$ cat src/rtl/uart_rx_frame_if.sv
// Serial-receive bundle: the line into the receiver and everything it reports back.
`timescale 1ns/1ps
interface uart_rx_frame_if;
    logic       i_Rx_Serial;
    logic       o_Rx_DV;
    logic [7:0] o_Rx_Byte;
    logic       o_Frame_Err;
    logic       o_Busy;
    logic [7:0] o_Rx_Count;

    modport master (
        output i_Rx_Serial,
        input  o_Rx_DV,
        input  o_Rx_Byte,
        input  o_Frame_Err,
        input  o_Busy,
        input  o_Rx_Count
    );

    modport slave (
        input  i_Rx_Serial,
        output o_Rx_DV,
        output o_Rx_Byte,
        output o_Frame_Err,
        output o_Busy,
        output o_Rx_Count
    );
endinterface

$ cat src/rtl/uart_rx_frame.sv
// 8N1 UART receiver: synchronises the line, samples each bit at its centre,
// strobes good bytes or framing errors and counts good bytes.
`timescale 1ns/1ps
module uart_rx_frame #(
    parameter int CLKS_PER_BIT = 434,
    parameter int SYNC_STAGES  = 2
) (
    input logic            clock,
    input logic            reset,
    uart_rx_frame_if.slave rx_if
);
    localparam int HALF  = (CLKS_PER_BIT - 1) / 2;
    localparam int CNT_W = $clog2(CLKS_PER_BIT);
    localparam logic [CNT_W-1:0] CNT_HALF = CNT_W'(HALF);
    localparam logic [CNT_W-1:0] CNT_LAST = CNT_W'(CLKS_PER_BIT - 1);
    localparam logic [CNT_W-1:0] CNT_ONE  = CNT_W'(1);

    typedef enum logic [2:0] {
        S_IDLE,
        S_START,
        S_DATA,
        S_STOP,
        S_BREAK
    } state_t;

    state_t                 state;
    logic [SYNC_STAGES-1:0] sync_q;
    logic                   rx_s;
    logic [CNT_W-1:0]       clk_cnt;
    logic [2:0]             bit_idx;
    logic [7:0]             shift_q;
    logic                   rx_dv;
    logic [7:0]             rx_byte;
    logic                   frame_err;
    logic                   busy;
    logic [7:0]             rx_count;

    assign rx_s = sync_q[SYNC_STAGES-1];

    assign rx_if.o_Rx_DV     = rx_dv;
    assign rx_if.o_Rx_Byte   = rx_byte;
    assign rx_if.o_Frame_Err = frame_err;
    assign rx_if.o_Busy      = busy;
    assign rx_if.o_Rx_Count  = rx_count;

    // Synchroniser resets to the idle level so reset release never looks like a start edge.
    always_ff @(posedge clock) begin
        if (reset) begin
            sync_q    <= '1;
            state     <= S_IDLE;
            clk_cnt   <= '0;
            bit_idx   <= '0;
            shift_q   <= '0;
            rx_dv     <= 1'b0;
            rx_byte   <= '0;
            frame_err <= 1'b0;
            busy      <= 1'b0;
            rx_count  <= '0;
        end else begin
            sync_q    <= {sync_q[SYNC_STAGES-2:0], rx_if.i_Rx_Serial};
            rx_dv     <= 1'b0;
            frame_err <= 1'b0;

            case (state)
                S_IDLE: begin
                    if (!rx_s) begin
                        state   <= S_START;
                        clk_cnt <= '0;
                        busy    <= 1'b1;
                    end
                end

                // A start bit that is high again at its centre was only a glitch.
                S_START: begin
                    if (clk_cnt == CNT_HALF) begin
                        clk_cnt <= '0;
                        if (!rx_s) begin
                            state   <= S_DATA;
                            bit_idx <= '0;
                        end else begin
                            state <= S_IDLE;
                            busy  <= 1'b0;
                        end
                    end else begin
                        clk_cnt <= clk_cnt + CNT_ONE;
                    end
                end

                S_DATA: begin
                    if (clk_cnt == CNT_LAST) begin
                        clk_cnt          <= '0;
                        shift_q[bit_idx] <= rx_s;
                        if (bit_idx == 3'd7) begin
                            state <= S_STOP;
                        end else begin
                            bit_idx <= bit_idx + 3'd1;
                        end
                    end else begin
                        clk_cnt <= clk_cnt + CNT_ONE;
                    end
                end

                S_STOP: begin
                    if (clk_cnt == CNT_LAST) begin
                        clk_cnt <= '0;
                        if (rx_s) begin
                            rx_byte  <= shift_q;
                            rx_dv    <= 1'b1;
                            rx_count <= rx_count + 8'd1;
                            state    <= S_IDLE;
                            busy     <= 1'b0;
                        end else begin
                            frame_err <= 1'b1;
                            state     <= S_BREAK;
                        end
                    end else begin
                        clk_cnt <= clk_cnt + CNT_ONE;
                    end
                end

                // A line held low reports one error, then waits here for idle.
                S_BREAK: begin
                    if (rx_s) begin
                        state <= S_IDLE;
                        busy  <= 1'b0;
                    end
                end

                default: begin
                    state <= S_IDLE;
                    busy  <= 1'b0;
                end
            endcase
        end
    end
endmodule

$ cat src/flat_wrapper.sv
// flat-port wrapper written by rule: the top's interface ports become plain ports
module uart_rx_frame_flat 
#(
    parameter int CLKS_PER_BIT = 434,
    parameter int SYNC_STAGES  = 2
)
  (clock, reset, rx_if_i_Rx_Serial, rx_if_o_Rx_DV, rx_if_o_Rx_Byte, rx_if_o_Frame_Err, rx_if_o_Busy, rx_if_o_Rx_Count);
  uart_rx_frame_if rx_if_i ();
  input logic clock;
  input logic reset;
  input wire logic [$bits(rx_if_i.i_Rx_Serial)-1:0] rx_if_i_Rx_Serial;
  output wire logic [$bits(rx_if_i.o_Rx_DV)-1:0] rx_if_o_Rx_DV;
  output wire logic [$bits(rx_if_i.o_Rx_Byte)-1:0] rx_if_o_Rx_Byte;
  output wire logic [$bits(rx_if_i.o_Frame_Err)-1:0] rx_if_o_Frame_Err;
  output wire logic [$bits(rx_if_i.o_Busy)-1:0] rx_if_o_Busy;
  output wire logic [$bits(rx_if_i.o_Rx_Count)-1:0] rx_if_o_Rx_Count;
  assign rx_if_i.i_Rx_Serial = rx_if_i_Rx_Serial;
  assign rx_if_o_Rx_DV = rx_if_i.o_Rx_DV;
  assign rx_if_o_Rx_Byte = rx_if_i.o_Rx_Byte;
  assign rx_if_o_Frame_Err = rx_if_i.o_Frame_Err;
  assign rx_if_o_Busy = rx_if_i.o_Busy;
  assign rx_if_o_Rx_Count = rx_if_i.o_Rx_Count;
  uart_rx_frame #(.CLKS_PER_BIT(CLKS_PER_BIT), .SYNC_STAGES(SYNC_STAGES)) u_core (.clock(clock), .reset(reset), .rx_if(rx_if_i));
endmodule
$ cat config.mk
export PLATFORM = asap7
export DESIGN_NAME = uart_rx_frame_flat
export DESIGN_NICKNAME = d
export VERILOG_FILES = /design/src/rtl/uart_rx_frame_if.sv /design/src/rtl/uart_rx_frame.sv /design/src/flat_wrapper.sv
export SDC_FILE = /design/constraint.sdc
export NUM_CORES = 1
export LEC_CHECK = 0
export BUFFER_PORTS_ARGS = -buffer_cell BUFx2_ASAP7_75t_R
export CAP_MARGIN = 20
export CORE_MARGIN = 1
export CORE_UTILIZATION = 40
export CORNER = TC
export DETAILED_ROUTE_END_ITERATION = 16
export PLACE_DENSITY = 0.63
export SYNTH_ARGS = -nofsm -noshare
export SYNTH_HDL_FRONTEND = slang
export SYNTH_SLANG_ARGS = --single-unit
$ cat constraint.sdc
# times in ps, capacitances in fF
create_clock -name clock -period 917 [get_ports clock]
set_input_delay 183.4 -clock clock [delete_from_list [all_inputs] [get_ports clock]]
set_output_delay 183.4 -clock clock [all_outputs]
set_load 2 [all_outputs]
After elaboration in Yosys (flattened, before gate mapping)

Cells that the tools add are included.

Register bits after elaboration: 44
Bits of input ports: 3
Output and inout port bits: 19
Word-level logic and storage cells: 73

Add/subtract/negate cells: 3
Magnitude comparators: 2
Equality and inequality tests: 15
Mux-type cells: 28
Bitwise logic cells: 3
Reduce and logical (&&, ||, !) cells: 12

Operator list:

| operator                                                    | count |
|---|---|
| two-way mux 3 bit                                           | 11 |
| two-way mux 9 bit                                           | 3 |
| one-hot mux 9 bit (3 select lines)                          | 1 |
| one-hot mux 3 bit (5 select lines)                          | 1 |
| inequality test 2 x 1 -> 1 bit (second input constant)      | 5 |
| adder 9 x 1 -> 9 bit (second input constant)                | 1 |
| == test 9 x 8 -> 1 bit (second input constant)              | 1 |
| == test 9 bit (second input constant)                       | 1 |
| adder 8 x 1 -> 8 bit (second input constant)                | 1 |
| bitwise mux 8 bit                                           | 1 |
| two-way mux 1 bit                                           | 7 |
| == test 3 x 2 -> 1 bit (second input constant)              | 2 |
| == test 3 bit (second input constant)                       | 2 |
| inequality test 2 bit (second input constant)               | 3 |
| one-hot mux 3 bit (2 select lines)                          | 1 |
| AND reduction 6 bit                                         | 1 |
| one-hot mux 1 bit (5 select lines)                          | 1 |
| AND reduction 5 bit                                         | 1 |
| less-than comparator 3 x 4 -> 1 bit (second input constant) | 1 |
| AND reduction 2 bit                                         | 2 |
| AND reduction 4 bit                                         | 1 |
| adder 3 x 1 -> 3 bit (second input constant)                | 1 |
| demux 1 bit (select 3 bit)                                  | 1 |
| == test 3 x 1 -> 1 bit (second input constant)              | 1 |
| other kinds (10)                                            | 12 |

Depth between registers and ports, before layout

Gate-level depths: netlist (run 1).

Depth in word-level cells: 5
Depth in mapped cells: 8
Mapped depth without buffers: 6

Least setup slack after synthesis (run 1)

Ideal clock, no wire load.

Kind: in2reg
Start point: input reset
End point: register u_core.rx_count[5], in the netlist u_core.rx_if.o_Rx_Count[5]
Library setup time: 20.2 ps
Arrival time: 314.0 ps
Data required time: 896.8 ps
Slack: 582.8 ps
Stages on the path: 4
Path buffers: 2
Cells stage by stage: BUFx2 > INVx1 > BUFx2 > AND3x2

RTL lines:

| item                 | RTL line             | source |
|---|---|---|
| start, declared      | flat_wrapper.sv:10   | `input logic reset;` |
| end signal, assigned | uart_rx_frame.sv:109 | `rx_count <= rx_count + 8'd1;` |
| end, declared        | uart_rx_frame.sv:36  | `logic [7:0] rx_count;` |

No word-level cell between the ends.

Worst setup path after layout (run 1)

Start point: register u_core.clk_cnt[0]
End point: register u_core.rx_count[5], in the netlist u_core.rx_if.o_Rx_Count[5]

Word-level cells in the longest chain between the ends: 2

Ends and longest elaborated chain:

| item                                 | RTL line             | source |
|---|---|---|
| start, declared                      | uart_rx_frame.sv:29  | `logic [CNT_W-1:0] clk_cnt;` |
| start signal, assigned               | uart_rx_frame.sv:85  | `clk_cnt <= clk_cnt + CNT_ONE;` |
| start signal, assigned               | uart_rx_frame.sv:99  | `clk_cnt <= clk_cnt + CNT_ONE;` |
| start signal, assigned               | uart_rx_frame.sv:117 | `clk_cnt <= clk_cnt + CNT_ONE;` |
| == test 9 bit                        | uart_rx_frame.sv:104 | `if (clk_cnt == CNT_LAST) begin` |
| AND reduction 3 bit (no source line) | n/a                  |  |

Every way passes these cells.
A chain may end at the register's enable or synchronous reset.

==> out/summary.md, run 1 <==
• finished, final reports clean — outcome
• 2108 — overall via count from detail_route
• 0 — max_cap viols
• 6.176 ps — worst clock skew on the final layout
• 360.9 µm — HPWL after detailed placement
• 29 — maximum number of pins on one net before global-route repair
• DFFHQNx1_ASAP7_75t_R — dominant synthesized flop cell
• register — type of element capturing the critical path
• OR4x1_ASAP7_75t_R — cell with the largest stage delay on the worst path
• 44.08 ps — worst hold slack across all endpoints
• 41 ps — clock transition at the register clock pins on the worst setup and hold paths after CTS
• 35.78 µm² — post-route cell area
• 447 ps — arrival time at the worst endpoint
• 31.86 nW — standby leakage power
• 1 — Synth warnings
• reg -> reg — CP Class
• OR5x1_ASAP7_75t_R — CP most frequent cell
• 2 — htree depth
• built — TritonCTS clock tree
• BUFx2_ASAP7_75t_R — root buf cell
• 494 µm — routed wire length
• 2 — maximum buffer depth of the clock tree
• 0 — post-CTS setup buffer count
• DFFHQNx1_ASAP7_75t_R — area leader, netlist
• 40.95% — Initial Utilization
• 44.08% — portion of the clock cycle consumed by the worst path in the final layout
• 960 ps — required time at the endpoint of the critical path
• 0 — Detail Route Antenna Nets
• 180.2 ps — transition at the pin with the smallest max-transition slack
• 21 — count of input and output buffers
• 0 — number of DRC violations after detailed routing
• 1.449 µm — wire per inst
• 93 — initial DRC count
• 510.1 ps — post-place setup slack
• 130.8 µW — Power, Total
• OR2x2 -> OR5x1 -> OR4x1 -> OR5x1 -> OAI21x1 -> AND3x2 — sequence of cells on the critical path
• 25.45% — proportion of layout cells with a drive suffix above 1
• 258 — number of instances in the synthesized netlist
• 44.80% — post-route core utilization
• 11.04 µm — Die Span X
• 0 — fin. max-slew vios
• 261 — post-synth net total
• 0% — share of synthesized registers carrying an async set or reset
• 0 — count of endpoints failing hold in the final timing report
• 0 — # diodes
• 5 — total CTS buffers
• 6.182 — Vias/cell
• 97 ps — Worst path max stage delay
• 39.23% — post-synthesis sequential area ratio
• 44 — register bit total from synthesis
• 341 — post-layout instance count excluding filler cells
• 3656 mW/mm² — Pwr per Cell Area
• 35.06 µm² — cell area reported after detailed placement
• 0 — final setup fails
• 0 — GRT overflow
• 21 — maximum fanout along the worst path
• 22 — I/O pins
• 404.2 ps — minimum clock period
• 5.390% — total global-route track usage
• 235 µm — amount of wire on M3 after detailed routing
• 32 — number of distinct library cells after synthesis
• 56 ps — source-to-sink clock delay at the later pin of the worst-skew pair
• 44 — sinks on the clock net
• reg -> reg — worst hold path class
• 2006 — via count of the first global-routing pass
• 32 µm — routed wire length on M4
• 0.1268 µm² — synthesized area per cell
• 121.9 µm² — die area
• 882 µm — global-route wire length before repair
• 32.70 µm² — netlist area before placement
• register — CP startpoint kind
• 0 — cts hold-fix bufs
• 43.70% — relative max-transition margin
• 11.04 µm — die height
• 0 ps — Setup Total Neg Slack
• 439 — count of fill cells added during filler insertion
• no — unrepaired setup endpoints after global routing
• 39.23% — post-synth top area share
• 79.87 µm² — floorplan core area
• 277 — nets@finish
• 9.407% — area growth from synthesis to layout
• 0.0009065 V — Worst VDD drop
• 0 — cts repair resizes
• 33 — Std-Cell Rows
• 213 µm — WL M2
• 512.8 ps — worst setup margin
• 333 — # placed instances
• 4 — number of iterations in the first detailed-routing pass
• 0.5130 — placer's final routability congestion estimate
• DFFHQNx1_ASAP7_75t_R 39%, INVx1_ASAP7_75t_R 5.8%, NAND2x1_ASAP7_75t_R 5.1%, OR3x1_ASAP7_75t_R 4.5%, AND3x1_ASAP7_75t_R 4.3% — dominant cells by area after synthesis
• 2.474 GHz — upper clock frequency limit
cells in the final DEF (no fill, tap or decap), drive strengths merged, types with 4 or more instances in the layout:
cell,n
AOI21,5
OA21,7
AOI211,4
OAI21,9
OR2,4
OR5,6
AND2,13
OA211,9
NAND3,5
OR4,8
NOR2,8
OR3,17
AND4,8
DFFHQN,44
INV,44
BUF,28
AND3,17
NAND2,20
XNOR2,8
AO21,5
synthesized netlist by cell type, types with 8 or more instances:
library cell,count
AND2x2_ASAP7_75t_R,13
OR3x1_ASAP7_75t_R,17
AND4x1_ASAP7_75t_R,8
NOR2x1_ASAP7_75t_R,8
DFFHQNx1_ASAP7_75t_R,44
NAND2x1_ASAP7_75t_R,19
AND3x1_ASAP7_75t_R,16
OAI21x1_ASAP7_75t_R,9
OR4x1_ASAP7_75t_R,8
OA211x2_ASAP7_75t_R,9
INVx1_ASAP7_75t_R,43
logic make-up (layout without fill, tap and decap cells):
family	count (synthesis)	after routing	share of synthesized area, %
and+or+nand+nor	108	108	31.79
buffers and inverters	55	72	9.095
DFF	44	44	39.23
AOI/OAI and AO/OA	42	42	15.29
xor gates and xnor gates	9	9	4.592
path summary, 6_finish.rpt:
path / startpoint / endpoint / slack, ps / depth (start not counted)
hold / removal: u_core.sync_q[0] / u_core.sync_q[1] / 44 / 1
setup / recovery: u_core.clk_cnt[0] / u_core.rx_if.o_Rx_Count[5] / 513 / 6
setup reg to reg: u_core.clk_cnt[0] / u_core.rx_if.o_Rx_Count[5] / 513 / 6
hold reg to reg: u_core.sync_q[0] / u_core.sync_q[1] / 44 / 1
routing by layer:
metal  global-route usage, %  vias to the layer above  part of all wire [%]
M2                     12.36                     1113                    43
M5                     1.468                        0                   2.2
M7                         0                        -                     0
M6                         0                        0                     0
M4                     1.873                       16                   6.5
M3                     10.59                       80                    48
M1                         -                      899                     -
critical path: cells and delay by family (launching register included):
| family | cells | cell delay, ps |
|---|---|---|
| AND/OR/NAND/NOR | 5 | 288 |
| flip-flops | 1 | 84 |
| AO/OA/AOI/OAI | 1 | 16 |
state kept, by name, indices dropped and copies added, names as in the netlist, 2 cells and up:
name	count
u_core.rx_if.o_Rx_Byte	8
u_core.shift_q	8
u_core.sync_q	2
u_core.rx_if.o_Rx_Count	8
u_core.bit_idx	3
u_core.clk_cnt	9
u_core.state	3
cell type report:
cell class | count | area (µm²) | share of cell area [%]
Clock buffer | 7 | 0.6415 | 1.793
Clock inverter | 1 | 0.07290 | 0.2037
Inverter | 43 | 1.881 | 5.257
Multi-Input combinational cell | 159 | 16.90 | 47.23
Sequential cell | 44 | 12.83 | 35.86
Tap cell | 66 | 1.925 | 5.379
Timing Repair Buffer | 21 | 1.531 | 4.279
report_power, final:
group / internal (mW) / leakage [nW] / switching, mW
clock network: 0.0116 / 0.793 / 0.0183
logic: 0.0147 / 21.4 / 0.0205
registers: 0.0604 / 9.65 / 0.00520
No activity file was read; power rests on OpenSTA's default activity.
==> inputs of run 2 (changes only) <==
--- a/config.mk
+++ b/config.mk
@@ -5,6 +5,7 @@
 export SDC_FILE = /design/constraint.sdc
 export NUM_CORES = 1
 export LEC_CHECK = 0
+export ABC_AREA = 1
 export BUFFER_PORTS_ARGS = -buffer_cell BUFx2_ASAP7_75t_R
 export CAP_MARGIN = 20
 export CORE_MARGIN = 1
==> constraint.sdc (replaced) <==
# times in ps, capacitances in fF
create_clock -name clock -period 390 [get_ports clock]
set_input_delay 78 -clock clock [delete_from_list [all_inputs] [get_ports clock]]
set_output_delay 78 -clock clock [all_outputs]
set_load 2 [all_outputs]
==> run 2 against run 1 <==
  * Cell area up 16%
  * Core utilization is 0.57 points higher
  * First-iteration DRC count shrank 56%
  * Die area increased by 13%
  * Combinational power grew 20%
  * Register-to-register slack got worse by 430 ps
  * Largest power group unchanged
  * Final cell count increased by 10%
  * Sequential share of layout area shrank 4.9 points
  * Maximum frequency is 32% higher
  * Critical path type unchanged
  * Critical path depth rose by 1
  * Via count up 3.1%
  * Sequential power grew 110%
==> out/summary.md, run 2 <==
• 6767 mW/mm² — Pwr per Cell Area, +85%
• 308 — nets@finish, +11%
• u_core.sync_q[1] — worst reg2reg startpoint
• 5.211% — total global-route track usage, -0.18 points
• 0 — fin. max-slew vios, unchanged
• 0.001910 V — Worst VDD drop, +110%
• 347 ps — arrival time at the worst endpoint, -100 ps
• 34.39% — post-synthesis simple-gate area fraction, +2.6 points
• 41 — initial DRC count, -56%
• 0 — cts repair resizes, unchanged
• in -> reg — worst hold path class
• 0 — post-CTS setup buffer count, unchanged
• 3.265 GHz — upper clock frequency limit, +32%
• DFFHQNx1_ASAP7_75t_R — dominant synthesized flop cell
• simple AND/OR/NAND/NOR gates — dominant combinational cell family by area after synthesis
• DFFHQNx1_ASAP7_75t_R — most common cell after layout, fill and taps aside
• INVx1 -> NOR2x1 -> NAND2x1 -> OAI21x1 -> NOR3x1 -> NAND3x1 -> AOI21x1 — sequence of cells on the critical path
• 5 — total CTS buffers, unchanged
• 44 — sinks on the clock net, unchanged
• 28.32% — switching fraction of total power, -5.3 points
• 0 — GRT overflow, unchanged
• 21 — count of input and output buffers, unchanged
• 61.57% — relative max-transition margin, +18 points
• 84 ps — minimum setup slack among reg-to-reg paths, -429 ps
• reg -> reg — CP Class
• 34.6% — Clock power frac, +12 points
• 91.35 ps — post-place setup slack, -418.8 ps
• 20.42% — fraction of the mapped netlist area in compound gates, +5.1 points
• 2173 — overall via count from detail_route, +3.1%
• built — TritonCTS clock tree
• 37.78 µm² — netlist area before placement, +16%
• 2114 — via count of the first global-routing pass, +5.4%
• 16 — maximum number of pins on one net before global-route repair, -45%
• 1.452 µm — wire per inst, +0.24%
• u_core.clk_cnt — Most flops, register
• simple AND/OR/NAND/NOR gates — cell type group with the largest total delay on the critical path
• 2.547% — xor/xnor share of the synthesized area, -2.0 points
• 0.5293 — placer's final routability congestion estimate, +3.2%
• u_core.sync_q[0] — worst hold endpoint
• DFFHQNx1_ASAP7_75t_R — cell with the largest stage delay on the worst path
• 0 — cts hold-fix bufs, unchanged
• DFFHQNx1_ASAP7_75t_R 34%, AOI21x1_ASAP7_75t_R 8.3%, NAND3x1_ASAP7_75t_R 8.1%, NOR2x2_ASAP7_75t_R 5.4%, OAI21x1_ASAP7_75t_R 5.2% — dominant cells by area after synthesis
• 33 — number of distinct library cells after synthesis, +3.1%
• 430.9 µm — HPWL after detailed placement, +19%
• no — unrepaired setup endpoints after global routing
• 44 — register bit total from synthesis, unchanged
• 11.72 µm — die height, +6.1%
• 35 — Std-Cell Rows, +6.1%
• 0% — share of synthesized registers carrying an async set or reset, unchanged
• 79.40 µW — Net Sw Power, +80%
• 2 — maximum buffer depth of the clock tree, unchanged
• finished, final reports clean — outcome
• 2 — htree depth, unchanged
• 137.3 µm² — die area, +13%
• 30.07% — proportion of layout cells with a drive suffix above 1, +4.6 points
• 1 — Synth warnings, unchanged
• 7 — worst reg-to-reg path cell count, +1
• BUFx2_ASAP7_75t_R — root buf cell
• register — type of element capturing the critical path
• 0.1321 µm² — synthesized area per cell, +4.2%
• 22 — I/O pins, unchanged
• 546 µm — routed wire length, +11%
• 57 ps — source-to-sink clock delay at the later pin of the worst-skew pair, about the same
• 12.44% — GR Layer Usage M2, +0.082 points
• 0 — Detail Route Antenna Nets, unchanged
• 1 — CP Buf/Inv Count, +1
• 83.70 ps — worst setup margin, -429.1 ps
• 44 x DFFHQNx1_ASAP7_75t_R, 41 x INVx1_ASAP7_75t_R, 27 x AOI21x1_ASAP7_75t_R, 26 x BUFx2_ASAP7_75t_R, 22 x NOR2x1_ASAP7_75t_R — most frequent cells in the layout
• 431 ps — required time at the endpoint of the critical path, -529 ps
• 306.3 ps — minimum clock period, -97.89 ps
• 2 — number of iterations in the first detailed-routing pass, -2
• 289 — post-synth net total, +11%
• M2 — routing layer with the top usage in global route
• u_core.state[1] — r2r endpoint
• DFFHQNx1_ASAP7_75t_R — area leader, netlist
• 0% — post-synthesis adder-cell area fraction, unchanged
• 5.522 ps — worst clock skew on the final layout, -0.6538 ps
• 1.470% — M4 usage, -0.40 points
• 2 — Min-Delay Path Depth, +1
• 9 — flip-flop count of the largest register after layout, unchanged
• 0 — # diodes, unchanged
• 201.0 µW — internal power consumption, +130%
• 5.779 — Vias/cell, -6.5%
• 9.687% — area growth from synthesis to layout
• 286 — number of instances in the synthesized netlist, +11%
• 15.1% — Combinational Power Share, -12 points
• 0 ps — Setup Total Neg Slack, unchanged
• 78.54% — portion of the clock cycle consumed by the worst path in the final layout, +34 points
• 10.06% — global-route M3 utilization, -0.54 points
• register — CP startpoint kind
• 11.72 µm — Die Span X, +6.1%
• 91.34 µm² — floorplan core area, +14%
• DFFHQNx1_ASAP7_75t_R — most repeated cell in the gate-level netlist after synthesis
• 44 ps — clock transition at the register clock pins on the worst setup and hold paths after CTS, +3 ps
• 945 µm — global-route wire length before repair, +7.1%
• 0 — final setup fails, unchanged
• 33.96% — post-synth top area share, -5.3 points
• rx_if_i_Rx_Serial — hold wc startpoint
• 33.96% — post-synthesis sequential area ratio, -5.3 points
• 0 — count of endpoints failing hold in the final timing report, unchanged
• 37.01 nW — standby leakage power, +16%
• 0 — max_cap viols, unchanged
• 50.3% — part of the total power dissipated in sequential elements, +0.2 points
• 12 — maximum fanout along the worst path, -43%
• 78 ps — Worst path max stage delay, -19 ps
• 123.0 ps — transition at the pin with the smallest max-transition slack, -57.18 ps
• 41.36% — Initial Utilization, +0.41 points
• 44 x DFFHQNx1_ASAP7_75t_R, 41 x INVx1_ASAP7_75t_R, 27 x AOI21x1_ASAP7_75t_R — top cells by instance count after synthesis
• 0 — number of DRC violations after detailed routing, unchanged
run 2: cell types whose count changed after synthesis, moves of 14 or more:
cell and change:
NOR2x2_ASAP7_75t_R +14, NAND3x1_ASAP7_75t_R +14, AOI21x1_ASAP7_75t_R +22, NOR2x1_ASAP7_75t_R +14, OR3x1_ASAP7_75t_R -14
run 2: power by group through the flow:
stage	registers, mW	clock network (mW)	logic, mW
4_1_cts	0.141	0.0987	0.0428
3_5_place_dp	0.147	0	0.0427
3_3_place_gp	0.147	0	0.0427
6_report	0.141	0.0970	0.0425
2_1_floorplan	0.147	0	0.0399
5_1_grt	0.141	0.103	0.0448
run 2: per-stage QoR:
step / cell area, µm² / hold WS (ps) / power, mW / instances / utilization, %
after global placement: 40.36 / 48.95 / 0.1899 / 368 / 44.18
final: 41.44 / 37.97 / 0.2804 / 376 / 45.36
after detailed placement: 40.36 / 46.66 / 0.1899 / 368 / 44.18
after global routing: 41.44 / 33.24 / 0.2888 / 376 / 45.36
after floorplan: 37.78 / 45.68 / 0.1865 / 286 / -
after CTS: 41.44 / 37.04 / 0.2824 / 376 / 45.36
run 2: logic make-up after synthesis:
group           Yosys count
flops                    44
simple gates            108
compound gates           71
xor+xnor                  6
buf+inv                  57
run 2: worst max path at each step:
stage	end	cells after the start	from
after floorplan	u_core.rx_if.o_Rx_Count[4]	7	u_core.clk_cnt[4]
after global placement	u_core.state[1]	7	u_core.sync_q[1]
after detailed placement	u_core.state[1]	7	u_core.sync_q[1]
after CTS	u_core.state[1]	7	u_core.sync_q[1]
after global routing	u_core.state[1]	7	u_core.sync_q[1]
final	u_core.state[1]	7	u_core.sync_q[1]
run 2: layout make-up:
cell class	count	area [µm²]
Fill cell	432	49.91
Multi-Input combinational cell	185	21.67
Sequential cell	44	12.83
Inverter	47	2.202
Tap cell	70	2.041
Timing Repair Buffer	22	1.618
Clock buffer	7	1.006
Clock inverter	1	0.07290
run 2: metal layers:
| metal | wire length (µm) | part of all wire, % | vias to the layer above |
|---|---|---|---|
| M4 | 27 | 4.9 | 15 |
| M2 | 248 | 45 | 1144 |
| M5 | 11 | 2.0 | 0 |
| M7 | 0 | 0 | - |
| M3 | 257 | 47 | 63 |
| M1 | - | - | 951 |
| M6 | 0 | 0 | 0 |
==> inputs of run 3 (changes only) <==
--- a/config.mk
+++ b/config.mk
@@ -12,7 +12,7 @@
 export CORE_UTILIZATION = 40
 export CORNER = TC
 export DETAILED_ROUTE_END_ITERATION = 16
-export PLACE_DENSITY = 0.63
+export PLACE_DENSITY = 0.65
 export SYNTH_ARGS = -nofsm -noshare
 export SYNTH_HDL_FRONTEND = slang
 export SYNTH_SLANG_ARGS = --single-unit
==> constraint.sdc (replaced) <==
# times in ps, capacitances in fF
create_clock -name clock -period 280 [get_ports clock]
set_input_delay 56 -clock clock [delete_from_list [all_inputs] [get_ports clock]]
set_output_delay 56 -clock clock [all_outputs]
set_load 2 [all_outputs]
==> run 3 against run 2 <==
  * Sequential cell count stayed put
  * Largest power group unchanged
  * Critical path type unchanged
  * Sequential share of layout area is 0.24 points lower
  * Via count is 1.9% higher
  * Critical path depth stayed put
  * Combinational power is 49% higher
  * Sequential power is 38% higher
  * Global-route usage is 0.066 points higher
==> out/summary.md, run 3 (synthesis results as in run 2) <==
• finished, final reports clean — outcome
• no — unrepaired setup endpoints after global routing
• 4.958 ps — worst clock skew on the final layout, -0.5645 ps
• 0.5272 — placer's final routability congestion estimate, -0.40%
• 17 — maximum number of pins on one net before global-route repair, +1
• 322 ps — required time at the endpoint of the critical path, -109 ps
• 18.36 ps — worst hold slack across all endpoints, -19.62 ps
• 41.36% — Initial Utilization, unchanged
• simple AND/OR/NAND/NOR gates — cell type group with the largest total delay on the critical path
• 433.7 µm — HPWL after detailed placement, +0.65%
• 1.393 µm — wire per inst, -4.1%
• 8410 mW/mm² — Pwr per Cell Area, +24%
• 966 µm — global-route wire length before repair, +2.2%
• DFFHQNx1_ASAP7_75t_R — cell with the largest stage delay on the worst path
• 317 — nets@finish, +2.9%
• 41.14 µm² — cell area reported after detailed placement, +2.0%
• register — CP startpoint kind
• register — type of element capturing the critical path
• 21.67 µm² — area of the multi-input gates, unchanged
• 2200 — via count of the first global-routing pass, +4.1%
• 37.95 nW — standby leakage power, +2.5%
• 0 — count of endpoints failing hold in the final timing report, unchanged
• INVx1 -> AND3x2 -> AND2x4 -> NAND2x2 -> BUFx3 -> AO21x1 -> AOI21x1 — sequence of cells on the critical path
• 269.0 ps — minimum clock period, -37.26 ps
• 0 ps — Setup Total Neg Slack, unchanged
• 12.85 µm² — total area of sequential cells, +0.11%
• DFFHQNx1_ASAP7_75t_R — most common cell after layout, fill and taps aside
• 21 — count of input and output buffers, unchanged
• 0 — number of DRC violations after detailed routing, unchanged
• 0.002758 V — Worst VDD drop, +44%
• 102.1 ps — transition at the pin with the smallest max-transition slack, -20.84 ps
• 384 — post-layout instance count excluding filler cells, +2.1%
• 32.17% — proportion of layout cells with a drive suffix above 1, +2.1 points
• built — TritonCTS clock tree
• 0 — fin. max-slew vios, unchanged
• 41.80 µm² — post-route cell area, +0.88%
• 0 — Detail Route Antenna Nets, unchanged
• 96.09% — portion of the clock cycle consumed by the worst path in the final layout, +18 points
• 10.65% — area growth from synthesis to layout
• 55 ps — source-to-sink clock delay at the later pin of the worst-skew pair, -2 ps
• 35 — Std-Cell Rows, unchanged
• 0 — max_cap viols, unchanged
• 5.277% — total global-route track usage, +0.066 points
• 44 — sinks on the clock net, unchanged
• u_core.clk_cnt — Most flops, register
• 311 ps — arrival time at the worst endpoint, -36 ps
• 11.72 µm — Die Span X, unchanged
• 489 — count of fill cells added during filler insertion, +13%
• BUFx2_ASAP7_75t_R — root buf cell
• 2 — maximum buffer depth of the clock tree, unchanged
• 137.3 µm² — die area, unchanged
• 76 ps — Worst path max stage delay, -2 ps
• 377 — # placed instances, +2.4%
• 43 x DFFHQNx1_ASAP7_75t_R, 41 x INVx1_ASAP7_75t_R, 27 x AOI21x1_ASAP7_75t_R, 27 x BUFx2_ASAP7_75t_R, 22 x NOR2x1_ASAP7_75t_R — most frequent cells in the layout
• 22 — I/O pins, unchanged
• 91.34 µm² — floorplan core area, unchanged
• 5.768 — Vias/cell, -0.19%
• 0 — final setup fails, unchanged
• 535 µm — routed wire length, -2.0%
• 351.5 µW — Power, Total, +25%
• 68.08% — relative max-transition margin, +6.5 points
• 5 — total CTS buffers, unchanged
• 2 — htree depth, unchanged
• 9 — flip-flop count of the largest register after layout, unchanged
• 0 — GRT overflow, unchanged
• 39 ps — clock transition at the register clock pins on the worst setup and hold paths after CTS, -5 ps
• 3.717 GHz — upper clock frequency limit, +14%
• 11.72 µm — die height, unchanged
• 8 — maximum fanout along the worst path, -4
• reg -> reg — CP Class
• 3 — number of iterations in the first detailed-routing pass, +1
• 2 — CP Buf/Inv Count, +1
• 2215 — overall via count from detail_route, +1.9%
• 0 — # diodes, unchanged
• in -> reg — worst hold path class
• 20 — initial DRC count, -51%
-- run 3: cell count changes in the layout (fill, tap and decap cells not counted) --
cell                  delta
BUFx2_ASAP7_75t_R        +1
BUFx24_ASAP7_75t_R       -1
BUFx3_ASAP7_75t_R        +9
DFFHQNx1_ASAP7_75t_R     -1
DFFHQNx2_ASAP7_75t_R     +1
INVx3_ASAP7_75t_R        -1
-- run 3: worst reg2reg max path: stages (launching register included) --
cell and delay, ps:
DFFHQNx1_ASAP7_75t_R 76, INVx1_ASAP7_75t_R 25, AND3x2_ASAP7_75t_R 43, AND2x4_ASAP7_75t_R 27, NAND2x2_ASAP7_75t_R 16, BUFx3_ASAP7_75t_R 30, AO21x1_ASAP7_75t_R 27, AOI21x1_ASAP7_75t_R 13
-- run 3: cell type report --
cell class              instances  area share (%)
multi-input cells             185           51.83
flip-flops and latches         44           30.73
repair buffers                 31           5.755
inverters                      47           5.267
well taps                      70           4.883
clock buffers                   7           1.535
-- run 3: routing by layer --
metal | routed length [µm] | up-vias | part of all wire (%) | GRT usage (%)
M4 | 27 | 14 | 5.0 | 1.617
M7 | 0 | - | 0 | 0
M3 | 256 | 55 | 48 | 10.35
M5 | 14 | 0 | 2.6 | 1.704
M6 | 0 | 0 | 0 | 0
M2 | 237 | 1177 | 44 | 12.04
M1 | - | 969 | - | -
-- run 3: timing repair --
item / 4_1_cts / 5_1_grt
endpoints found under the setup margin: 0 / 3
hold buffers: 0 / 0
gates resized for setup: 0 / 1
setup buffers: 0 / 0
-- run 3: metrics by stage --
step	worst slack [ps]	utilization, %
floorplan	24.84	-
CTS	8.917	45.75
global placement	15.56	45.04
finish	10.95	45.76
detailed placement	14.69	45.04
global route	0.6779	45.76
-- run 3: report_power, final --
group | internal, mW | switching (mW)
clock network | 0.0367 | 0.0572
logic | 0.0217 | 0.0416
registers | 0.190 | 0.00382
total | 0.249 | 0.103
-- run 3: worst paths after layout --
check,startpoint,depth (start not counted),slack (ps),endpoint
worst max-delay path,u_core.state[0],7,11,u_core.rx_if.o_Rx_Byte[5]
worst min-delay path,rx_if_i_Rx_Serial,2,18,u_core.sync_q[0]
worst max register to register,u_core.state[0],7,11,u_core.rx_if.o_Rx_Byte[5]
worst min register to register,u_core.sync_q[0],1,47,u_core.sync_q[1]
